===== config.mk =====
export PLATFORM = asap7
export DESIGN_NAME = fifo_flops_fwft
export DESIGN_NICKNAME = d
export VERILOG_FILES = /design/src/rtl/fifo_flops_fwft.sv
export SDC_FILE = /design/constraint.sdc
export NUM_CORES = 1
export LEC_CHECK = 0
export CORE_MARGIN = 0.75
export CORE_UTILIZATION = 61
export CORNER = WC
export DETAILED_ROUTE_END_ITERATION = 10
export DONT_BUFFER_PORTS = 1
export PLACE_DENSITY = 0.87
export SLEW_MARGIN = 20
export SYNTH_ARGS = -nofsm -noshare
export SYNTH_HDL_FRONTEND = slang
export SYNTH_SLANG_ARGS = --single-unit

===== constraint.sdc =====
# times in ps, capacitances in fF
create_clock -name clk -period 1040 [get_ports clk]
set_clock_uncertainty 20 [all_clocks]
set_input_delay 0 -clock clk [delete_from_list [all_inputs] [get_ports clk]]
set_output_delay 0 -clock clk [all_outputs]
set_load 2 [all_outputs]

===== src/rtl/fifo_flops_fwft.sv =====
// fifo_flops_fwft: flop-based first-word-fall-through FIFO.
// Circular buffer of `depth` registers addressed by explicitly wrapping
// read/write pointers, so any depth >= 2 works. Provides an occupancy count,
// programmable almost-full/almost-empty flags and registered one-cycle
// overflow/underflow pulses for rejected requests.
module fifo_flops_fwft #(
    parameter int depth  = 16,
    parameter int bits   = 32,
    parameter int af_lvl = depth - 2,
    parameter int ae_lvl = 2
) (
    input  logic                       clk,
    input  logic                       rst,
    input  logic [bits-1:0]            Din,
    input  logic                       push,
    input  logic                       pop,
    output logic [bits-1:0]            Dout,
    output logic                       full,
    output logic                       pndng,
    output logic [$clog2(depth+1)-1:0] count,
    output logic                       almost_full,
    output logic                       almost_empty,
    output logic                       overflow,
    output logic                       underflow
);

    localparam int PTR_W = $clog2(depth);
    localparam int CNT_W = $clog2(depth + 1);

    typedef logic [PTR_W-1:0] ptr_t;
    typedef logic [CNT_W-1:0] cnt_t;

    localparam ptr_t LAST_PTR  = ptr_t'(depth - 1);
    localparam cnt_t DEPTH_CNT = cnt_t'(depth);
    localparam cnt_t AF_CNT    = cnt_t'(af_lvl);
    localparam cnt_t AE_CNT    = cnt_t'(ae_lvl);

    logic [bits-1:0] mem_q [depth];

    ptr_t wr_ptr_q, wr_ptr_d;
    ptr_t rd_ptr_q, rd_ptr_d;
    cnt_t count_q,  count_d;
    logic overflow_q,  overflow_d;
    logic underflow_q, underflow_d;

    logic pop_acc;
    logic push_acc;

    // Accept decisions from the current count, then next pointers, count and error pulses.
    always_comb begin
        // NOTE: every signal written here gets a default before any branch, so no latch is inferred.
        wr_ptr_d    = wr_ptr_q;
        rd_ptr_d    = rd_ptr_q;
        count_d     = count_q;

        // A pop frees a slot in the same cycle, so a full FIFO can still take a push alongside it.
        pop_acc     = pop && (count_q != '0);
        push_acc    = push && ((count_q != DEPTH_CNT) || pop_acc);

        overflow_d  = push && !push_acc;
        underflow_d = pop && !pop_acc;

        if (push_acc) begin
            wr_ptr_d = (wr_ptr_q == LAST_PTR) ? '0 : wr_ptr_q + ptr_t'(1);
        end
        if (pop_acc) begin
            rd_ptr_d = (rd_ptr_q == LAST_PTR) ? '0 : rd_ptr_q + ptr_t'(1);
        end

        case ({push_acc, pop_acc})
            2'b10:   count_d = count_q + cnt_t'(1);
            2'b01:   count_d = count_q - cnt_t'(1);
            default: count_d = count_q;
        endcase
    end

    // Control state: synchronous reset wins over any push/pop in the same cycle.
    always_ff @(posedge clk) begin
        // NOTE: sequential state uses non-blocking assignments so every flop samples pre-edge values.
        if (rst) begin
            wr_ptr_q    <= '0;
            rd_ptr_q    <= '0;
            count_q     <= '0;
            overflow_q  <= 1'b0;
            underflow_q <= 1'b0;
        end else begin
            wr_ptr_q    <= wr_ptr_d;
            rd_ptr_q    <= rd_ptr_d;
            count_q     <= count_d;
            overflow_q  <= overflow_d;
            underflow_q <= underflow_d;
        end
    end

    // Storage write on an accepted push.
    always_ff @(posedge clk) begin
        // NOTE: storage is deliberately not reset; Dout is masked to zero while empty, so stale words never show.
        if (!rst && push_acc) begin
            mem_q[wr_ptr_q] <= Din;
        end
    end

    // Outputs are decoded from registered state only, so they are stable within a cycle.
    assign Dout         = (count_q != '0) ? mem_q[rd_ptr_q] : '0;
    assign count        = count_q;
    assign full         = (count_q == DEPTH_CNT);
    assign pndng        = (count_q != '0);
    assign almost_full  = (count_q >= AF_CNT);
    assign almost_empty = (count_q <= AE_CNT);
    assign overflow     = overflow_q;
    assign underflow    = underflow_q;

endmodule


Yosys cells after proc, flatten, opt, wreduce, memory -nomap -nowiden

Memories as Yosys holds them, arrays and structs flattened. A register that Yosys moved wholly into a read port is not among the register bits.
Cells that the tools add are included.

Flip-flop bits (word level): 15
RAM bits: 512
Input bits: 36
Output and inout bits: 43
Logic and storage cells: 37
Memories: 1

Add/subtract/negate cells: 4
Magnitude comparators: 2
Equal/unequal tests: 6
Muxes and demuxes: 8
Reductions and logical operators: 11

Memory list:

| name  | words | width | read ports | clocked after Yosys merged registers in | wr ports | RTL line | RTL |
|---|---|---|---|---|---|---|---|
| mem_q | 16    | 32    | 1          | 1                                       | 1        | 38       | `logic [bits-1:0] mem_q [depth];` |

Operators with widths:

| cell                | count |
|---|---|
| $mux 32             | 1 |
| $mux 4              | 4 |
| $pmux 5 s2          | 1 |
| $add 4x1->4 const B | 2 |
| $eq 4x4->1 const B  | 2 |
| $add 5x1->5 const B | 1 |
| $eq 5x5->1 const B  | 1 |
| $ge 5x4->1 const B  | 1 |
| $le 5x2->1 const B  | 1 |
| $logic_and 1x1->1   | 5 |
| $ne 5x5->1 const B  | 1 |
| $reduce_bool 5->1   | 1 |
| $sub 5x1->5 const B | 1 |
| $logic_not 1->1     | 3 |
| $eq 2x1->1 const B  | 1 |
| $eq 2x2->1 const B  | 1 |
| $mux 1              | 2 |
| $reduce_bool 2->1   | 1 |
| $logic_or 1x1->1    | 1 |

Longest topological paths before layout

Depth in word-level cells: 7
Gate-level depth with buffers: 12
Mapped depth without buffers: 11

Least setup slack after synthesis

OpenSTA, ideal clock, no wires.

Kind: reg-to-reg
Start point: register count_q[3], in the netlist count[3]
End point: register count_q[3], in the netlist count[3]
Setup time: 28.2 ps
Arrival time: 584.4 ps
Required time: 991.8 ps
Path slack: 407.4 ps
Stages on the path, launching flop included: 12
Buffers on the path: 0
Clock period less this slack: 632.6 ps
Cells stage by stage: DFFHQNx1 AND5x2 OR3x1 INVx1 FAx1 INVx1 FAx1 INVx1 OR4x1 OA211x2 XNOR2x2 AND2x2

Word-level cells in the longest chain between the ends: 6
Elaborated cells between the ends (all ways): 11
Those cells by class: add/sub (2); eq/ne (3); mux (1); reduce/logical (5)

Ends and longest elaborated chain:

| what                                                   | RTL line | RTL |
|---|---|---|
| start, declared                                        | 42       | `cnt_t count_q, count_d;` |
| start signal, assigned                                 | 89       | `count_q <= count_d;` |
| $reduce_bool 5->1                                      | 57       | `pop_acc = pop && (count_q != '0);` |
| $logic_and 1x1->1                                      | 57       |  |
| $logic_or 1x1->1                                       | 58       | `push_acc = push && ((count_q != DEPTH_CNT) \|\| pop_acc);` |
| $logic_and 1x1->1                                      | 58       |  |
| $eq 2x1->1 / $eq 2x2->1 (equally long branches)        | 70       | `case ({push_acc, pop_acc})` |
| $pmux 5 s2 / $reduce_bool 2->1 (equally long branches) | -        |  |

Several ways; a longest one is shown, not always the timed one.
A chain may end at the register's enable or synchronous reset.

==> impl_metrics.env <==
export IMPL_relSlewSlack_pct=20.46
export IMPL_fp_coreArea_um2=583.9
export IMPL_cts_resized=0
export IMPL_whs_ps=4.864
export IMPL_setup_viol=0
export IMPL_root_buffer="BUFx8"
export IMPL_gp_congestion=0.5643
export IMPL_tns_ps=0
export IMPL_instances_no_fill=3120
export IMPL_num_io_pins=79
export IMPL_syn_avg_cell_area_um2=0.1269
export IMPL_fin_ws_ps=179.3
export IMPL_area_growth_pct=5.710
export IMPL_drt_iter0_drc=764
export IMPL_synth_ff_type="DFFHQNx1"
export IMPL_die_area_um2=668.5
export IMPL_initial_core_util_pct=61.97
export IMPL_cts_setup_buffers=0
export IMPL_powerDensity_mw_per_mm2=3903
export IMPL_grt_pass1_wl_um=11340
export IMPL_rows=89
export IMPL_critPathSlowestCell="DFFHQNx3"
export IMPL_seq_area_um2=154.9
export IMPL_rsz0062_at_grt="no"
export IMPL_design_area_um2=382.5
export IMPL_min_period_over_period_pct=82.76
export IMPL_via_per_inst=8.019
export IMPL_multiInputGateArea_um2=172.0
export IMPL_post_place_ws_ps=336.8
export IMPL_synth_top_area_share_pct=42.79
export IMPL_clk_latency_ps=149
export IMPL_netlist_top_cells_area="DFFHQNx1, NAND2x1, OA211x2, OA21x2, AO21x1"
export IMPL_ys_seq_area_share_pct=42.79
export IMPL_die_h_um=25.86
export IMPL_synthTopCellsByCount="DFFHQNx1, NAND2x1, INVx1"
export IMPL_num_vias=25020
export IMPL_yosysMostFrequentCell="DFFHQNx1"
export IMPL_status="completed"
export IMPL_synth_seq_cells=531
export IMPL_post_route_min_period_ps=860.7
export IMPL_grt_overflow_total=0
export IMPL_cts_sink_count=531
export IMPL_drive_gt1_share_pct=32.56
export IMPL_antenna_cells=0
export IMPL_firstDrtPassIters=4
export IMPL_synth_top_cell_by_area="DFFHQNx1"
export IMPL_p_leak_nw=4687
export IMPL_max_vdd_ir_drop_v=0.001604
export IMPL_die_w_um=25.86
export IMPL_worstPathArrival_ps=841
export IMPL_fmax_ghz=1.162
export IMPL_h_tree_depth=1
export IMPL_startpoint_type="flip-flop"
export IMPL_setup_worst_path_end_class="output port"
export IMPL_synth_nets=2889
export IMPL_netlist_instances=2851
export IMPL_crit_path_max_incr_delay_ps=182
export IMPL_cts_tree="done"
export IMPL_detailed_place_hpwl_um=4198
export IMPL_post_route_drc_count=0
export IMPL_crit_chain="INVx5 -> BUFx2 -> OA211x2 -> OR3x1 -> AO33x2"
export IMPL_ys_warn_count=1
export IMPL_cts_buffers=29
export IMPL_cp_required_ps=1020
export IMPL_worstMarginPinSlew_ps=254.5
export IMPL_grt_max_degree=103
export IMPL_dp_cells=2807
export IMPL_ff2ff_setup_slack_ps=301
export IMPL_critPathKind="reg -> out"
export IMPL_clockBufferDepth=3
export IMPL_hold_class="in -> reg"
export IMPL_maxCapViolations=0
export IMPL_netlist_area_um2=361.8
export IMPL_grt_pass1_vias=22680
export IMPL_drv_slew=0
export IMPL_worst_path_max_fanout=91
export IMPL_wl_per_cell_um=2.328
export IMPL_clkSlewWorstSetupHoldPaths_ps=28
export IMPL_nNetsFinal=2958
export IMPL_post_dp_cell_area_um2=348.0
export IMPL_fillers=2733
export IMPL_portBuffers=0
export IMPL_grt_usage_pct=12.66
export IMPL_hold_viol_final=0
export IMPL_async_reset_ff_share_pct=0
export IMPL_drt_total_wl_um=7264
export IMPL_synthDistinctLibCells=33
export IMPL_postRouteAntennaNets=0
-- power by group --
group	switching [mW]	internal [mW]
combinational	0.221	0.272
clock	0.167	0.197
sequential	0.0498	0.581
-- placed cells by master (no fill, tap or decap), drive strengths merged, types with 2 or more instances in the layout --
cell type  count
XNOR2          3
AO21         291
CKINVDC        4
NAND2        491
AND3          46
FA             2
OA21         226
OAI21          2
AND2          11
DFFHQN       531
NOR2         228
NAND3          5
AND4          37
INV          282
OR4            7
OA211        259
AO33          32
OR3          136
XOR2           2
BUF          343
-- logic make-up after synthesis --
family / count (synthesis) / share of synthesized area [%]
XOR/XNOR: 5 / 0.2216
buffers and inverters: 538 / 9.667
AND/OR/NAND/NOR: 963 / 23.77
flip-flops: 531 / 42.79
adder cells (fa/ha/maj): 2 / 0.1128
AO/OA/AOI/OAI: 812 / 23.44
-- registers in the layout (all words and copies together), names as in the netlist, named ones only --
register,cells
wr_ptr_q,4
overflow,1
rd_ptr_q,4
count,5
underflow,1
mem_q,512
-- per-layer routing --
metal	wire length, um	GRT usage [%]
M7	0	0
M6	0	0
M5	112	1.555
M4	986	2.787
M3	3656	26.98
M2	2509	29.94
-- repair_timing --
action | 4_1_cts | 5_1_grt
endpoints found under the hold margin | 531 | 2
setup endpoints to repair | 0 | 0
hold buffers | 248 | 2
-- stage by stage --
stage          power [mW]  util, %
2_1_floorplan       1.076        -
3_3_place_gp        1.106    59.60
3_5_place_dp        1.113    59.60
4_1_cts             1.483    65.07
5_1_grt             1.529    65.50
6_report            1.493    65.50
-- path summary, 6_finish.rpt --
kind / start / endpoint / cells after the start
max: flip-flop / Dout[6] / 5
min: Din[6] / mem_q[10][6] / 6
max reg2reg: count[3] / mem_q[5][12] / 8
min reg2reg: rd_ptr_q[2] / flip-flop / 2
-- critical path, delay by kind of cell, from the launching register on --
kind            cells  cell delay, ps
buf+inv             2             250
flops               1             182
compound gates      2             171
simple gates        1              46
-- layout make-up --
type                            count  share of cell area (%)
Clock buffer                       43                   3.156
Multi-Input combinational cell   1782                   44.97
Tap cell                          178                   1.357
Clock inverter                     10                  0.4727
Inverter                          276                   3.187
Timing Repair Buffer              300                   6.351
Sequential cell                   531                   40.50
No activity file was read; power rests on OpenSTA's default activity.
